### config.mk
export PLATFORM = ihp-sg13g2
export DESIGN_NAME = pocket_lab_core_flat
export DESIGN_NICKNAME = d
export VERILOG_FILES = /design/src/rtl/pocket_lab_pkg.sv /design/src/rtl/pocket_lab_core_if.sv /design/src/rtl/pocket_lab_core_spi_slave_byte.sv /design/src/rtl/pocket_lab_core.sv /design/src/flat_wrapper.sv
export SDC_FILE = /design/constraint.sdc
export NUM_CORES = 1
export LEC_CHECK = 0
export ABC_AREA = 1
export CAP_MARGIN = 15
export CORE_MARGIN = 20
export CORE_UTILIZATION = 67
export CTS_CLUSTER_SIZE = 7
export DETAILED_ROUTE_END_ITERATION = 8
export DONT_BUFFER_PORTS = 1
export PLACE_DENSITY = 0.87
export SLEW_MARGIN = 20
export SYNTH_ARGS = -nofsm -noshare
export SYNTH_HDL_FRONTEND = slang
export SYNTH_SLANG_ARGS = --single-unit
### constraint.sdc
create_clock -name osc_27m -period 3.35 [get_ports osc_27m]
set_input_delay 0.335 -clock osc_27m [delete_from_list [all_inputs] [get_ports osc_27m]]
set_output_delay 0.335 -clock osc_27m [all_outputs]
set_load 0.01 [all_outputs]
### src/rtl/pocket_lab_pkg.sv
// rtl/pocket_lab_pkg.sv - shared constants and parser state type for the pocket lab core
package pocket_lab_pkg;

   localparam logic [7:0] SYNC_BYTE  = 8'h5A;

   localparam logic [7:0] OP_WRITE   = 8'h01;
   localparam logic [7:0] OP_READ    = 8'h02;
   localparam logic [7:0] OP_CAPTURE = 8'h10;
   localparam logic [7:0] OP_DUMP    = 8'h11;

   localparam logic [7:0] REG_DIV    = 8'h00;
   localparam logic [7:0] REG_DAC    = 8'h01;
   localparam logic [7:0] REG_TRIG   = 8'h02;

   typedef enum logic [2:0] {
      ST_IDLE,
      ST_OPC,
      ST_WADDR,
      ST_WDATA,
      ST_RADDR,
      ST_DUMP
   } parser_state_t;

   function automatic logic is_opcode(input logic [7:0] b);
      return (b == OP_WRITE) || (b == OP_READ) || (b == OP_CAPTURE) || (b == OP_DUMP);
   endfunction

endpackage

### src/rtl/pocket_lab_core_if.sv
// rtl/pocket_lab_core_if.sv - SPI bus between host (master) and pocket lab core (slave)
interface pocket_lab_core_if;
   logic spi_clk;
   logic spi_mosi;
   logic spi_miso;
   logic spi_cs;

   modport master (output spi_clk, output spi_mosi, output spi_cs, input spi_miso);
   modport slave  (input spi_clk, input spi_mosi, input spi_cs, output spi_miso);
endinterface

### src/rtl/pocket_lab_core_spi_slave_byte.sv
// rtl/pocket_lab_core_spi_slave_byte.sv - mode-3 SPI byte engine: input sync, edge detect, shift in/out
module spi_slave_byte #(
   parameter int SYNC_STAGES = 2
) (
   input  logic       clk,
   input  logic       rst,
   input  logic       spi_clk_i,
   input  logic       spi_mosi_i,
   input  logic       spi_cs_i,
   output logic       spi_miso_o,
   input  logic [7:0] tx_byte_i,
   output logic [7:0] rx_byte_o,
   output logic       byte_done_o,
   output logic       cs_sync_o
);
   logic [SYNC_STAGES-1:0] clk_sync_q, mosi_sync_q, cs_sync_q;
   logic       sclk_s, mosi_s, cs_s;
   logic       clk_prev_q;
   logic       rise, fall;
   logic [2:0] bit_cnt_q;
   logic [6:0] rx_shift_q;
   logic [7:0] rx_byte_q;
   logic [7:0] tx_shift_q;
   logic       byte_done_q;
   logic       load_q;

   assign sclk_s = clk_sync_q[SYNC_STAGES-1];
   assign mosi_s = mosi_sync_q[SYNC_STAGES-1];
   assign cs_s   = cs_sync_q[SYNC_STAGES-1];
   assign rise   = sclk_s & ~clk_prev_q;
   assign fall   = ~sclk_s & clk_prev_q;

   always_ff @(posedge clk) begin
      if (rst) begin
         clk_sync_q  <= '1;
         mosi_sync_q <= '0;
         cs_sync_q   <= '0;
         clk_prev_q  <= 1'b1;
         bit_cnt_q   <= 3'd0;
         rx_shift_q  <= 7'd0;
         rx_byte_q   <= 8'd0;
         tx_shift_q  <= 8'd0;
         byte_done_q <= 1'b0;
         load_q      <= 1'b0;
      end else begin
         clk_sync_q  <= {clk_sync_q[SYNC_STAGES-2:0], spi_clk_i};
         mosi_sync_q <= {mosi_sync_q[SYNC_STAGES-2:0], spi_mosi_i};
         cs_sync_q   <= {cs_sync_q[SYNC_STAGES-2:0], spi_cs_i};
         clk_prev_q  <= sclk_s;
         byte_done_q <= 1'b0;
         load_q      <= byte_done_q;
         if (!cs_s) begin
            bit_cnt_q  <= 3'd0;
            tx_shift_q <= 8'd0;
         end else begin
            if (rise) begin
               rx_shift_q <= {rx_shift_q[5:0], mosi_s};
               bit_cnt_q  <= bit_cnt_q + 3'd1;
               if (bit_cnt_q == 3'd7) begin
                  byte_done_q <= 1'b1;
                  rx_byte_q   <= {rx_shift_q, mosi_s};
               end
            end
            // The leading fall of each byte must not shift: bit7 has to survive until the first rise.
            if (load_q)
               tx_shift_q <= tx_byte_i;
            else if (fall && bit_cnt_q != 3'd0)
               tx_shift_q <= {tx_shift_q[6:0], 1'b0};
         end
      end
   end

   assign spi_miso_o  = cs_s & tx_shift_q[7];
   assign rx_byte_o   = rx_byte_q;
   assign byte_done_o = byte_done_q;
   assign cs_sync_o   = cs_s;
endmodule

### src/rtl/pocket_lab_core.sv
// rtl/pocket_lab_core.sv - pocket lab top: clock divider, ADC capture buffer, DAC register, SPI command parser
// Build option POCKET_LAB_TRIG_DEBUG_EN routes internal strobes to triggers instead of the TRIG register.
module pocket_lab_core
   import pocket_lab_pkg::*;
#(
   parameter int BUF_DEPTH   = 16,
   parameter int TRIG_W      = 4,
   parameter int SYNC_STAGES = 2
) (
   input  logic              osc_27m,
   input  logic              rst_key,
   output logic              adc_clk,
   input  logic [7:0]        adc_data,
   output logic              dac_clk,
   output logic [7:0]        dac_data,
   pocket_lab_core_if.slave  spi,
   output logic [TRIG_W-1:0] triggers
);
   localparam int IDX_W = $clog2(BUF_DEPTH);
   localparam logic [IDX_W-1:0] LAST_IDX = IDX_W'(BUF_DEPTH - 1);

   logic [7:0] div_q, dac_q, trig_q;
   logic [7:0] div_cnt_q, div_act_q;
   logic       adc_clk_q;
   logic [7:0] dac_data_q;
   logic       toggle, sample_stb, dac_stb;

   logic [7:0] rx_byte;
   logic       byte_done, cs_sync;
   logic [7:0] tx_byte_q;
   logic [7:0] rd_val;

   parser_state_t    state_q;
   logic [7:0]       addr_q;
   logic [IDX_W-1:0] dump_idx_q, dump_nxt, cap_idx_q;
   logic             busy_q;
   logic [7:0]       cap_mem_q [BUF_DEPTH];

   spi_slave_byte #(.SYNC_STAGES(SYNC_STAGES)) u_spi (
      .clk         (osc_27m),
      .rst         (rst_key),
      .spi_clk_i   (spi.spi_clk),
      .spi_mosi_i  (spi.spi_mosi),
      .spi_cs_i    (spi.spi_cs),
      .spi_miso_o  (spi.spi_miso),
      .tx_byte_i   (tx_byte_q),
      .rx_byte_o   (rx_byte),
      .byte_done_o (byte_done),
      .cs_sync_o   (cs_sync)
   );

   // div_act_q snapshots DIV at each toggle so a mid-half-period write never shortens the current half.
   assign toggle     = (div_cnt_q == div_act_q);
   assign sample_stb = toggle & adc_clk_q;
   assign dac_stb    = toggle & ~adc_clk_q;

   always_ff @(posedge osc_27m) begin
      if (rst_key) begin
         adc_clk_q  <= 1'b0;
         div_cnt_q  <= 8'd0;
         div_act_q  <= 8'd0;
         dac_data_q <= 8'd0;
      end else begin
         if (toggle) begin
            adc_clk_q <= ~adc_clk_q;
            div_cnt_q <= 8'd0;
            div_act_q <= div_q;
         end else begin
            div_cnt_q <= div_cnt_q + 8'd1;
         end
         if (dac_stb)
            dac_data_q <= dac_q;
      end
   end

   always_ff @(posedge osc_27m) begin
      if (!rst_key && busy_q && sample_stb)
         cap_mem_q[cap_idx_q] <= adc_data;
   end

   always_comb begin
      rd_val = 8'h00;
      case (rx_byte)
         REG_DIV:  rd_val = div_q;
         REG_DAC:  rd_val = dac_q;
         REG_TRIG: rd_val = trig_q;
         default:  rd_val = 8'h00;
      endcase
   end

   assign dump_nxt = dump_idx_q + IDX_W'(1);

`ifdef POCKET_LAB_TRIG_DEBUG_EN
   logic frame_ok_q;
`endif

   always_ff @(posedge osc_27m) begin
      if (rst_key) begin
         state_q    <= ST_IDLE;
         addr_q     <= 8'd0;
         tx_byte_q  <= 8'd0;
         dump_idx_q <= '0;
         cap_idx_q  <= '0;
         busy_q     <= 1'b0;
         div_q      <= 8'd0;
         dac_q      <= 8'd0;
         trig_q     <= 8'd0;
`ifdef POCKET_LAB_TRIG_DEBUG_EN
         frame_ok_q <= 1'b0;
`endif
      end else begin
`ifdef POCKET_LAB_TRIG_DEBUG_EN
         frame_ok_q <= 1'b0;
`endif
         if (busy_q && sample_stb) begin
            cap_idx_q <= cap_idx_q + IDX_W'(1);
            if (cap_idx_q == LAST_IDX)
               busy_q <= 1'b0;
         end
         if (!cs_sync) begin
            state_q   <= ST_IDLE;
            tx_byte_q <= 8'h00;
         end else if (byte_done) begin
            tx_byte_q <= 8'h00;
            case (state_q)
               ST_IDLE: if (rx_byte == SYNC_BYTE) state_q <= ST_OPC;
               ST_OPC: begin
                  state_q <= ST_IDLE;
`ifdef POCKET_LAB_TRIG_DEBUG_EN
                  frame_ok_q <= is_opcode(rx_byte);
`endif
                  case (rx_byte)
                     OP_WRITE: state_q <= ST_WADDR;
                     OP_READ:  state_q <= ST_RADDR;
                     OP_CAPTURE: if (!busy_q) begin
                        busy_q    <= 1'b1;
                        cap_idx_q <= '0;
                     end
                     OP_DUMP: begin
                        state_q    <= ST_DUMP;
                        dump_idx_q <= '0;
                        tx_byte_q  <= cap_mem_q[0];
                     end
                     default: state_q <= ST_IDLE;
                  endcase
               end
               ST_WADDR: begin
                  addr_q  <= rx_byte;
                  state_q <= ST_WDATA;
               end
               ST_WDATA: begin
                  case (addr_q)
                     REG_DIV:  div_q  <= rx_byte;
                     REG_DAC:  dac_q  <= rx_byte;
                     REG_TRIG: trig_q <= rx_byte;
                     default:  ;
                  endcase
                  state_q <= ST_IDLE;
               end
               ST_RADDR: begin
                  tx_byte_q <= rd_val;
                  state_q   <= ST_IDLE;
               end
               ST_DUMP: begin
                  if (dump_idx_q == LAST_IDX) begin
                     state_q <= ST_IDLE;
                  end else begin
                     dump_idx_q <= dump_nxt;
                     tx_byte_q  <= cap_mem_q[dump_nxt];
                  end
               end
               default: state_q <= ST_IDLE;
            endcase
         end
      end
   end

   assign adc_clk  = adc_clk_q;
   assign dac_clk  = ~adc_clk_q;
   assign dac_data = dac_data_q;

`ifdef POCKET_LAB_TRIG_DEBUG_EN
   assign triggers = TRIG_W'({busy_q, frame_ok_q, byte_done, cs_sync});
`else
   assign triggers = TRIG_W'(trig_q);
`endif
endmodule

### src/flat_wrapper.sv
// flat-port wrapper written by rule: the top's interface ports become plain ports
module pocket_lab_core_flat import pocket_lab_pkg::*;
#(
   parameter int BUF_DEPTH   = 16,
   parameter int TRIG_W      = 4,
   parameter int SYNC_STAGES = 2
)
  (osc_27m, rst_key, adc_clk, adc_data, dac_clk, dac_data, triggers, spi_spi_clk, spi_spi_mosi, spi_spi_cs, spi_spi_miso);
  pocket_lab_core_if spi_i ();
  input  logic osc_27m;
  input  logic rst_key;
  output logic adc_clk;
  input  logic [7:0] adc_data;
  output logic dac_clk;
  output logic [7:0] dac_data;
  output logic [TRIG_W-1:0] triggers;
  input wire logic [$bits(spi_i.spi_clk)-1:0] spi_spi_clk;
  input wire logic [$bits(spi_i.spi_mosi)-1:0] spi_spi_mosi;
  input wire logic [$bits(spi_i.spi_cs)-1:0] spi_spi_cs;
  output wire logic [$bits(spi_i.spi_miso)-1:0] spi_spi_miso;
  assign spi_i.spi_clk = spi_spi_clk;
  assign spi_i.spi_mosi = spi_spi_mosi;
  assign spi_i.spi_cs = spi_spi_cs;
  assign spi_spi_miso = spi_i.spi_miso;
  pocket_lab_core #(.BUF_DEPTH(BUF_DEPTH), .TRIG_W(TRIG_W), .SYNC_STAGES(SYNC_STAGES)) u_core (.osc_27m(osc_27m), .rst_key(rst_key), .adc_clk(adc_clk), .adc_data(adc_data), .dac_clk(dac_clk), .dac_data(dac_data), .spi(spi_i), .triggers(triggers));
endmodule
### ihp-sg13g2_excerpts/config.mk
# Some lines of ihp-sg13g2/config.mk
# A value set with ?= is a default, which the design's own settings replace.
export DONT_USE_CELLS += \
sg13g2_lgcp_1 \
sg13g2_sighold \
sg13g2_slgcp_1 \
sg13g2_dfrbp_2
export CORE_MARGIN ?= 17.5
export PLACE_DENSITY ?= 0.65
export MIN_ROUTING_LAYER    ?= Metal2
export MAX_ROUTING_LAYER    ?= Metal5
### ihp-sg13g2_excerpts/tech.lef
# Some lines of ihp-sg13g2/lef/sg13g2_tech.lef
LAYER Metal1
  TYPE ROUTING ;
  DIRECTION HORIZONTAL ;
  PITCH 0.42 ;
  WIDTH 0.16 ;
END Metal1
LAYER Metal2
  TYPE ROUTING ;
  DIRECTION VERTICAL ;
  PITCH 0.48 ;
  WIDTH 0.20 ;
END Metal2
LAYER Metal3
  TYPE ROUTING ;
  DIRECTION HORIZONTAL ;
  PITCH 0.42 ;
  WIDTH 0.20 ;
END Metal3
LAYER Metal4
  TYPE ROUTING ;
  DIRECTION VERTICAL ;
  PITCH 0.48 ;
  WIDTH 0.20 ;
END Metal4
LAYER Metal5
  TYPE ROUTING ;
  DIRECTION HORIZONTAL ;
  PITCH 0.42 ;
  WIDTH 0.20 ;
END Metal5
# Some lines of ihp-sg13g2/lef/sg13g2_stdcell.lef
SITE CoreSite
  CLASS CORE ;
  SIZE 0.48 BY 3.78 ;
END CoreSite
### ihp-sg13g2_excerpts/setRC.tcl
# Some lines of ihp-sg13g2/setRC.tcl
# Resistance in kohm and capacitance in pF, per um of wire. Final timing uses extracted values instead.
set_layer_rc -layer Metal2 -resistance 2.53519E-03 -capacitance 1.69121E-04
set_layer_rc -layer Metal3 -resistance 1.54329E-03 -capacitance 1.82832E-04
set_layer_rc -layer Metal4 -resistance 6.31424E-04 -capacitance 1.66454E-04
set_layer_rc -layer Metal5 -resistance 6.84051E-04 -capacitance 8.57431E-05
set_wire_rc -signal -resistance 2.07259E-03 -capacitance 1.73072E-04
set_wire_rc -clock -resistance 2.48603E-03 -capacitance 1.44812E-04
### ihp-sg13g2_excerpts/cells.lib
/* An excerpt, not the whole library; the values are those that the flow read. Cells: for some kinds
   of gate, the type with the most instances after synthesis. It also covers part of the worst setup
   path after layout. Delay tables are given for some arcs of that path, cut to the rows and columns
   near its slews and loads. Where several tables fit an arc's edges, the slowest sets its delay;
   tables that set no delay on this path are left out. The other tables are samples, cut to their
   first index points. Other cells, attributes and tables are omitted. */
/* ihp-sg13g2/lib/sg13g2_stdcell_typ_1p20V_25C.lib */
library (sg13g2_stdcell_typ_1p20V_25C) {
  delay_model : table_lookup;
  capacitive_load_unit (1,pf);
  leakage_power_unit : "1pW";
  time_unit : "1ns";
  voltage_unit : "1V";
  nom_temperature : 25;
  nom_voltage : 1.2;
  operating_conditions (sg13g2_stdcell_typ_1p20V_25C) {
    process : 1;
    temperature : 25;
    voltage : 1.2;
  }
  power_lut_template (POWER_7x7ds1) {
    variable_1 : input_transition_time;
    variable_2 : total_output_net_capacitance;
  }
  lu_table_template (TIMING_DELAY_7x7ds1) {
    variable_1 : input_net_transition;
    variable_2 : total_output_net_capacitance;
  }
  power_lut_template (passive_POWER_7x1ds1) {
    variable_1 : input_transition_time;
  }
  cell (sg13g2_a21oi_1) {
    area : 9.072;
    cell_leakage_power : 114.477;
    pin (Y) {
      direction : "output";
      function : "!((A1*A2)+B1)";
      max_capacitance : 0.3;
    }
    pin (A1) {
      direction : "input";
      capacitance : 0.00301392;
      rise_capacitance : 0.00298592;
      fall_capacitance : 0.00304192;
    }
    pin (A2) {
      direction : "input";
      capacitance : 0.00304949;
      rise_capacitance : 0.00309582;
      fall_capacitance : 0.00300316;
    }
    pin (B1) {
      direction : "input";
      capacitance : 0.00287829;
      rise_capacitance : 0.0029488;
      fall_capacitance : 0.00280779;
    }
  }
  cell (sg13g2_buf_1) {
    area : 7.2576;
    pin (X) {
      direction : "output";
      function : "A";
      max_capacitance : 0.3;
      timing () {
        related_pin : "A";
        timing_sense : positive_unate;
        timing_type : combinational;
        cell_rise (TIMING_DELAY_7x7ds1) {
          index_1 ("0.0186, 0.0966, 0.174, 0.3294, 0.6408");
          index_2 ("0.001, 0.0234, 0.039");
          values ( \
            "0.0497009, 0.115315, 0.158891", \
            "0.0829743, 0.149228, 0.192875", \
            "0.103788, 0.170779, 0.214343", \
            "0.132908, 0.202704, 0.246186", \
            "0.172056, 0.249008, 0.292117" \
          );
        }
      }
    }
    pin (A) {
      direction : "input";
      capacitance : 0.00226339;
      rise_capacitance : 0.00229273;
      fall_capacitance : 0.00223405;
    }
  }
  cell (sg13g2_dfrbpq_1) {
    area : 48.9888;
    cell_leakage_power : 510.516;
    pin (Q) {
      direction : "output";
      function : "IQ";
      max_capacitance : 0.3;
    }
    pin (CLK) {
      direction : "input";
      capacitance : 0.00276968;
      rise_capacitance : 0.00296935;
      fall_capacitance : 0.00253673;
      internal_power () {
        rise_power (passive_POWER_7x1ds1) {
          index_1 ("0.0186, 0.0966, 0.174");
          values ( \
            "0.0110468, 0.0106605, 0.0106869" \
          );
        }
      }
    }
    pin (D) {
      direction : "input";
      capacitance : 0.00141962;
      rise_capacitance : 0.00140953;
      fall_capacitance : 0.00142972;
    }
    pin (RESET_B) {
      direction : "input";
      capacitance : 0.00508666;
      rise_capacitance : 0.00509659;
      fall_capacitance : 0.00507838;
    }
    ff (IQ,IQN) {
      clear : "RESET_B'";
      clocked_on : "CLK";
      next_state : "D";
    }
  }
  cell (sg13g2_nand2_1) {
    area : 7.2576;
    cell_leakage_power : 81.2456;
    pin (Y) {
      direction : "output";
      function : "!(A*B)";
      max_capacitance : 0.3;
      internal_power () {
        related_pin : "B";
        rise_power (POWER_7x7ds1) {
          index_1 ("0.0186, 0.0966, 0.174");
          index_2 ("0.001, 0.0234, 0.039");
          values ( \
            "0.00191815, 0.00206323, 0.00203896", \
            "0.00176814, 0.00192937, 0.00193448", \
            "0.00188254, 0.00186873, 0.00190522" \
          );
        }
      }
    }
    pin (A) {
      direction : "input";
      capacitance : 0.00288593;
      rise_capacitance : 0.00292764;
      fall_capacitance : 0.00284422;
    }
    pin (B) {
      direction : "input";
      capacitance : 0.00297812;
      rise_capacitance : 0.00309603;
      fall_capacitance : 0.0028602;
    }
  }
  cell (sg13g2_nand3_1) {
    area : 9.072;
    pin (Y) {
      direction : "output";
      function : "!(A*B*C)";
      max_capacitance : 0.3;
      timing () {
        related_pin : "A";
        timing_sense : negative_unate;
        timing_type : combinational;
        cell_fall (TIMING_DELAY_7x7ds1) {
          index_1 ("0.0186, 0.0966");
          index_2 ("0.001, 0.0234, 0.039");
          values ( \
            "0.0439296, 0.180243, 0.273306", \
            "0.0694206, 0.217081, 0.310674" \
          );
        }
      }
    }
    pin (A) {
      direction : "input";
      capacitance : 0.00287977;
      rise_capacitance : 0.00291574;
      fall_capacitance : 0.0028438;
    }
    pin (B) {
      direction : "input";
      capacitance : 0.00300949;
      rise_capacitance : 0.00311491;
      fall_capacitance : 0.00290407;
    }
    pin (C) {
      direction : "input";
      capacitance : 0.00297917;
      rise_capacitance : 0.00310025;
      fall_capacitance : 0.00285809;
    }
  }
  cell (sg13g2_nor3_2) {
    area : 16.3296;
    pin (Y) {
      direction : "output";
      function : "!(A+B+C)";
      max_capacitance : 0.6;
      timing () {
        related_pin : "C";
        timing_sense : negative_unate;
        timing_type : combinational;
        cell_rise (TIMING_DELAY_7x7ds1) {
          index_1 ("0.174, 0.3294, 0.6408");
          index_2 ("0.001, 0.0468");
          values ( \
            "0.0837911, 0.313448", \
            "0.103388, 0.372808", \
            "0.131708, 0.469908" \
          );
        }
      }
    }
    pin (A) {
      direction : "input";
      capacitance : 0.00575969;
      rise_capacitance : 0.00569391;
      fall_capacitance : 0.00582547;
    }
    pin (B) {
      direction : "input";
      capacitance : 0.0057518;
      rise_capacitance : 0.00575015;
      fall_capacitance : 0.00575344;
    }
    pin (C) {
      direction : "input";
      capacitance : 0.00557185;
      rise_capacitance : 0.00574315;
      fall_capacitance : 0.00540054;
    }
  }
  cell (sg13g2_o21ai_1) {
    area : 9.072;
    cell_leakage_power : 126.64;
    pin (Y) {
      direction : "output";
      function : "!((A1+A2)*B1)";
      max_capacitance : 0.3;
    }
    pin (A1) {
      direction : "input";
      capacitance : 0.00337155;
      rise_capacitance : 0.00346418;
      fall_capacitance : 0.00327892;
    }
    pin (A2) {
      direction : "input";
      capacitance : 0.0033406;
      rise_capacitance : 0.00352754;
      fall_capacitance : 0.00315366;
    }
    pin (B1) {
      direction : "input";
      capacitance : 0.00320963;
      rise_capacitance : 0.00329962;
      fall_capacitance : 0.00311964;
    }
  }
  cell (sg13g2_xnor2_1) {
    area : 14.5152;
    pin (Y) {
      direction : "output";
      function : "!(A^B)";
      max_capacitance : 0.3;
      timing () {
        related_pin : "B";
        timing_sense : positive_unate;
        timing_type : combinational;
        when : "A";
        cell_rise (TIMING_DELAY_7x7ds1) {
          index_1 ("0.0186, 0.0966");
          index_2 ("0.001, 0.0234");
          values ( \
            "0.0680719, 0.134896", \
            "0.100331, 0.168662" \
          );
        }
      }
    }
    pin (A) {
      direction : "input";
      capacitance : 0.00562179;
      rise_capacitance : 0.00565498;
      fall_capacitance : 0.0055886;
    }
    pin (B) {
      direction : "input";
      capacitance : 0.00508831;
      rise_capacitance : 0.00510961;
      fall_capacitance : 0.00506701;
    }
  }
}
---- Yosys cells after proc, flatten, opt, wreduce, memory -nomap -nowiden ----
Memory sizes are Yosys's and may differ from the RTL's.
Cells that the tools add are included.
W data, S select, Z words.
storage, ports and cells
  register bits after elaboration ......... 112
  bits in writable memories ............... 128
  input bits .............................. 13
  memories kept ........................... 1
operators by class
  add/sub/neg operators ................... 4
  equal/unequal tests ..................... 20
  muxes and demuxes ....................... 29
  bitwise logic cells ..................... 10
  reductions and logical operators ........ 22
memories
  memory            words  width  rd ports  clocked after memory_dff  write ports  line                   text
  u_core.cap_mem_q  16     8      2         0                         1            pocket_lab_core.sv:37  logic [7:0] cap_mem_q [BUF_DEPTH];
operators by type and width
  operator               count
  $pmux W8 S3            2
  $mux W4                8
  $mux W8                4
  $eq A8 B1 Y1 const B   2
  $eq A8 B2 Y1 const B   2
  $eq A8 B5 Y1 const B   2
  $logic_not A8 Y1       2
  $pmux W3 S4            1
  $reduce_and A4 Y1      3
  $mux W1                10
  $eq A3 B3 Y1 const B   3
  $pmux W3 S3            1
  $reduce_and A3 Y1      3
  $add A4 B1 Y4 const B  2
  $add A8 B1 Y8 const B  1
  $eq A4 B4 Y1 const B   2
  $eq A8 B7 Y1 const B   1
  $eq A8 B8 Y1           1
  $pmux W4 S2            1
  $eq A3 B2 Y1 const B   2
  $mux W3                2
  $ne A2 B1 Y1 const B   3
  $and A1 B1 Y1          5
  $not A1 Y1             5
  12 further kinds       17

---- Logic depth before layout (Yosys ltp) ----
  depth in word-level cells ............... 9
  depth in mapped cells ................... 12

---- By module ----
A second synthesis with hierarchy kept.
unflattened totals
  cell total of the unflattened synthesis .. 1436
  area total of the unflattened synthesis .. 22388.1 um^2
by module, submodules not included
  module           times used  cells each  area an instance (um^2)  seq. area each (um^2)
  pocket_lab_core  1           1277        19564.9                  10042.7
  spi_slave_byte   1           159         2823.2                   1714.6

---- Worst setup path before layout ----
Ideal clock, no wire load.
  path type ............................... reg2reg
  start ................................... register u_core.div_cnt_q[2]
  end ..................................... memory u_core.cap_mem_q[11][0]
  setup time .............................. 0.118 ns
  arrival ................................. 1.133 ns
  data required time ...................... 3.232 ns
  slack ................................... 2.098 ns
  cell stages (with the launch flop) ...... 12
  buffers on the path ..................... 3
  period minus slack after synthesis ...... 1.252 ns
  cell sequence ........................... dfrbpq_1 xnor2_1 nand2_2 nor2_2 nand3_1 nor3_2 buf_8 buf_16 nand3_1 buf_4 nand2_2 nand2_2
between the ends
  cells in the longest elaborated chain, start to end .. 5
ends and longest elaborated chain
  item                           line                   text
  start, declared                pocket_lab_core.sv:23  logic [7:0] div_cnt_q, div_act_q;
  start signal, assigned         pocket_lab_core.sv:69  div_cnt_q <= div_cnt_q + 8'd1;
  $eq A8 B8 Y1                   pocket_lab_core.sv:53  assign toggle = (div_cnt_q == div_act_q);
  $and A1 B1 Y1                  pocket_lab_core.sv:54  assign sample_stb = toggle & adc_clk_q;
  $logic_and A1 B1 Y1            pocket_lab_core.sv:77  if (!rst_key && busy_q && sample_stb)
  $mux W1                        pocket_lab_core.sv:77
  $mux W1 (implied by the code)  pocket_lab_core.sv:78  cap_mem_q[cap_idx_q] <= adc_data;
  end, declared                  pocket_lab_core.sv:37
Every way passes these cells.

---- Worst setup path in the final report ----
  start ................................... register u_core.div_cnt_q[5]
  end ..................................... memory u_core.cap_mem_q[9][1]
The elaborated chain is that of the path after synthesis.

---- Use of the excerpt's cells after synthesis ----
instances and area
  cell                           count  area of all instances (um^2)
  dfrbpq_1                       240    11757.3
  nand2_1                        192    1393.5
  a21oi_1                        110    997.9
  o21ai_1                        105    952.6
  nand3_1                        97     880.0
  buf_1                          78     566.1
  xnor2_1                        10     145.2
  nor3_2                         3      49.0
  types not in the excerpt (24)  568    5720.8
  total                          1403   22462.3

---- Cell delays on the worst setup path of the routed design ----
Loads are pin plus wire capacitance. Wire resistance can move a delay away from a plain table lookup.
launch
  path type ............................... reg2reg
  clock arrival at the launching flip-flop .. 0.2993 ns
arc by arc
  cell      timing arc  edge in and out  input wire delay (ns)  slew at the input (ns)  load capacitance (pF)  arc delay (ns)  arrival at the output (ns)
  dfrbpq_1  CLK -> Q    rise -> rise     0.0000                 0.0242                  0.0185                 0.2099          0.5092
  xnor2_1   B -> Y      rise -> rise     0.0003                 0.0828                  0.0083                 0.1167          0.6262
  nand2_1   B -> Y      rise -> fall     0.0001                 0.1019                  0.0101                 0.1039          0.7302
  nor2_2    A -> Y      fall -> rise     0.0002                 0.0743                  0.0133                 0.0954          0.8258
  nand3_1   A -> Y      rise -> fall     0.0002                 0.0770                  0.0253                 0.2190          1.0450
  nor3_2    C -> Y      fall -> rise     0.0004                 0.2283                  0.0277                 0.2324          1.2778
  buf_1     A -> X      rise -> rise     0.0006                 0.2242                  0.0192                 0.1683          1.4466
  buf_1     A -> X      rise -> rise     0.0001                 0.0883                  0.0388                 0.1883          1.6350
  buf_1     A -> X      rise -> rise     0.0008                 0.1633                  0.0324                 0.1927          1.8285
  buf_1     A -> X      rise -> rise     0.0004                 0.1383                  0.0321                 0.1848          2.0137
  buf_1     A -> X      rise -> rise     0.0006                 0.1369                  0.0347                 0.1918          2.2060
  nand4_1   A -> Y      rise -> fall     0.0006                 0.1474                  0.0080                 0.1562          2.3628
  nand2_2   B -> Y      fall -> rise     0.0001                 0.1344                  0.0083                 0.0700          2.4328
at the end point
  arrival ................................. 2.4330 ns
  data required time ...................... 3.5247 ns
  slack ................................... 1.0917 ns

==> results.py <==
metrics = {
    "status": {
        "outcome": "finished clean",
    },
    "routing": {
        "wire_per_inst_um": 26.67,
        "finalWirelength_um": 44640,
        "drt_iter0_drc": 782,
        "vias": 10860,
        "dr.pass1.iters": 5,
        "viasPerCell": 6.487,
        "ant_nets": 0,
        "drcViolationCount": 0,
    },
    "timing": {
        "slew_headroom": 0.7518,
        "setup_slack_ns": 1.092,
        "fmax_ghz": 0.4428,
        "rsz0062_at_grt": "no",
        "tns_ns": 0,
        "finClkSkew_ns": 0.008508,
        "final.min_clock_period_ns": 2.258,
        "finalSetupViolations": 0,
        "drv_slew": 0,
        "hold_ws_ns": 0.08987,
        "finalHoldViolations": 0,
        "period_share": 0.6741,
        "tightestPinTransition_ns": 0.6224,
        "drv_fanout": 0,
    },
    "clock_network": {
        "cts_setup_buffers": 0,
        "cts_sinks": 240,
        "holdBufCountCts": 0,
        "cts_tree": "done",
        "ctsRootBufferMaster": "buf_8",
        "htree_num_levels": 3,
        "cts-buffers-inserted": 44,
        "path_clk_slew_ns": 0.02,
        "cts_resized": 0,
        "clk_latency_ns": 0.30,
        "cts_buffer_depth": 3,
    },
    "pwr": {
        "ir_drop_uv": 8110,
        "cellPowerDensity_nw_per_um2": 266.7,
        "p_leak_uw": 0.5939,
    },
    "critical_path": {
        "crit_path_end_kind": "register",
        "arrival_ns": 2.43,
        "worstSetupPathType": "register to register",
        "crit_fanout": 8,
        "cp-start-kind": "register",
        "worstPathRequired_ns": 3.52,
    },
    "placement": {
        "routabilityCongestion": 0.4765,
        "port_buffers": 0,
        "dp_slack_ns": 1.185,
        "dp_hpwl_um": 31920,
    },
    "floorplanning": {
        "die_area_um2": 49780,
        "io_pins": 28,
        "dieWidth_um": 223.1,
        "dieHeight_um": 223.1,
        "initial_core_util": 0.6914,
        "rows": 47,
        "taps": 0,
        "core_area_um2": 32490,
    },
    "yosys": {
        "avgSynthCellArea_um2": 16.01,
        "ys_types": 32,
        "synthCells": 1403,
        "ys_warn_count": 1,
        "synth_seq_cells": 240,
        "synth_area_um2": 22460,
        "yosysSeqAreaShare": 0.5234,
    },
    "global_route": {
        "use_metal4": 0.008633,
        "use_metal2": 0.3150,
        "use_metal3": 0.1743,
        "grt_max_degree": 17,
        "grt.overflow.total": 0,
        "busiest_layer": "Metal2",
        "grt_pass1_wl_um": 70430,
        "grt_usage": 0.1205,
        "grt_pass1_vias": 10470,
        "antenna_found_initial": 0,
    },
    "finish": {
        "multiInputGateArea_um2": 8658,
        "drive_gt1_frac": 0.1189,
        "n_antenna_cell": 0,
        "regArea_um2": 11760,
        "area_growth_pct": 14.28,
        "layout_common_cells": "dfrbpq_1 (240), tiehi (240), nand2_1 (192), nand2_2 (133), nand4_1 (131)",
        "nNetsFinal": 1683,
        "fill_cells": 1270,
        "final_core_util": 0.7901,
    },
    "flow_run": {
        "maxCapViolations": 0,
    },
    "hold_path": {
        "hold_class": "primary input to register",
    },
}
-- flip-flops by register name (all words and copies together) (netlist names), 4 cells and up --
register                 count
u_core.div_act_q             8
u_core.dump_idx_q            4
u_core.u_spi.tx_shift_q      8
u_core.cap_idx_q             4
u_core.div_cnt_q             8
u_core.u_spi.rx_byte_o       8
u_core.cap_mem_q           128
u_core.addr_q                8
u_core.tx_byte_q             8
u_core.dac_q                 8
u_core.div_q                 8
u_core.dac_data              8
u_core.trig_q                8
u_core.u_spi.rx_shift_q      7
-- kinds of logic after synthesis --
kind of cell / count (synthesis) / synth area share
other: 1 / 0.0003231
AO/OA/AOI/OAI: 267 / 0.1124
flip-flops: 240 / 0.5234
buffers and inverters: 241 / 0.09087
XOR/XNOR: 11 / 0.007108
AND/OR/NAND/NOR: 643 / 0.2658
-- per-layer routing --
metal	vias up	routed length [µm]
Metal5	-	97
Metal4	15	3927
Metal1	5270	-
Metal3	604	18140
Metal2	4971	22470
-- Yosys cell counts --
cell / n / area share
dfrbpq_1: 240 / 0.52
nand2_1: 192 / 0.062
nand2_2: 133 / 0.064
nand4_1: 131 / 0.063
a21oi_1: 110 / 0.044
o21ai_1: 105 / 0.042
inv_1: 101 / 0.024
nand3_1: 97 / 0.039
buf_1: 78 / 0.025
a22oi_1: 48 / 0.023
nor2_1: 32 / 0.010
buf_2: 23 / 0.0093
buf_4: 19 / 0.012
nor3_1: 19 / 0.0077
nor2b_1: 17 / 0.0069
buf_8: 13 / 0.014
xnor2_1: 10 / 0.0065
nand2b_1: 5 / 0.0020
nor2_2: 5 / 0.0024
and2_1: 3 / 0.0012
inv_2: 3 / 0.00097
nor3_2: 3 / 0.0022
nor4_1: 3 / 0.0015
a21o_1: 2 / 0.0011
buf_16: 2 / 0.0040
inv_4: 2 / 0.00097
nor4_2: 2 / 0.0019
a21oi_2: 1 / 0.00065
a221oi_1: 1 / 0.00065
nand3b_1: 1 / 0.00057
tiehi: 1 / 0.00032
xor2_1: 1 / 0.00065
-- layout make-up --
cell class / instances / share of cell area
tie cells: 240 / 0.06785
clock buffers: 50 / 0.08071
repair buffers: 117 / 0.03308
multi-input cells: 921 / 0.3373
inverters: 106 / 0.02311
flip-flops and latches: 240 / 0.4580
-- critical path, stage by stage, from the launching register on --
cell      delay [ns]
dfrbpq_1        0.21
xnor2_1         0.12
nand2_1         0.10
nor2_2          0.10
nand3_1         0.22
nor3_2          0.23
buf_1           0.17
buf_1           0.19
buf_1           0.19
buf_1           0.18
buf_1           0.19
nand4_1         0.16
nand2_2         0.07
-- power by group --
part / switching, µW / internal (µW)
Clock: 906 / 1970
Combinational: 58.4 / 11.5
Sequential: 7.89 / 3900
Total: 972 / 5870
-- final timing paths --
check / from / end / slack [ns] / depth (start not counted)
worst max-delay path: u_core.div_cnt_q[5] / u_core.cap_mem_q[9][1] / 1.09 / 12
worst min-delay path: rst_key / u_core.dump_idx_q[3] / 0.09 / 1
worst max register to register: u_core.div_cnt_q[5] / u_core.cap_mem_q[9][1] / 1.09 / 12
worst min register to register: u_core.u_spi.mosi_sync_q[0] / u_core.u_spi.mosi_sync_q[1] / 0.26 / 1
-- metrics by stage --
| stage | instances | power (µW) | cell area, µm² |
|---|---|---|---|
| floorplan | 1642 | 3997 | 24200 |
| global placement | 1624 | 3994 | 23600 |
| detailed placement | 1624 | 3996 | 23600 |
| CTS | 1674 | 6841 | 25670 |
| global route | 1674 | 6967 | 25670 |
| finish | 1674 | 6846 | 25670 |
Power figures use the tool's default switching activity.
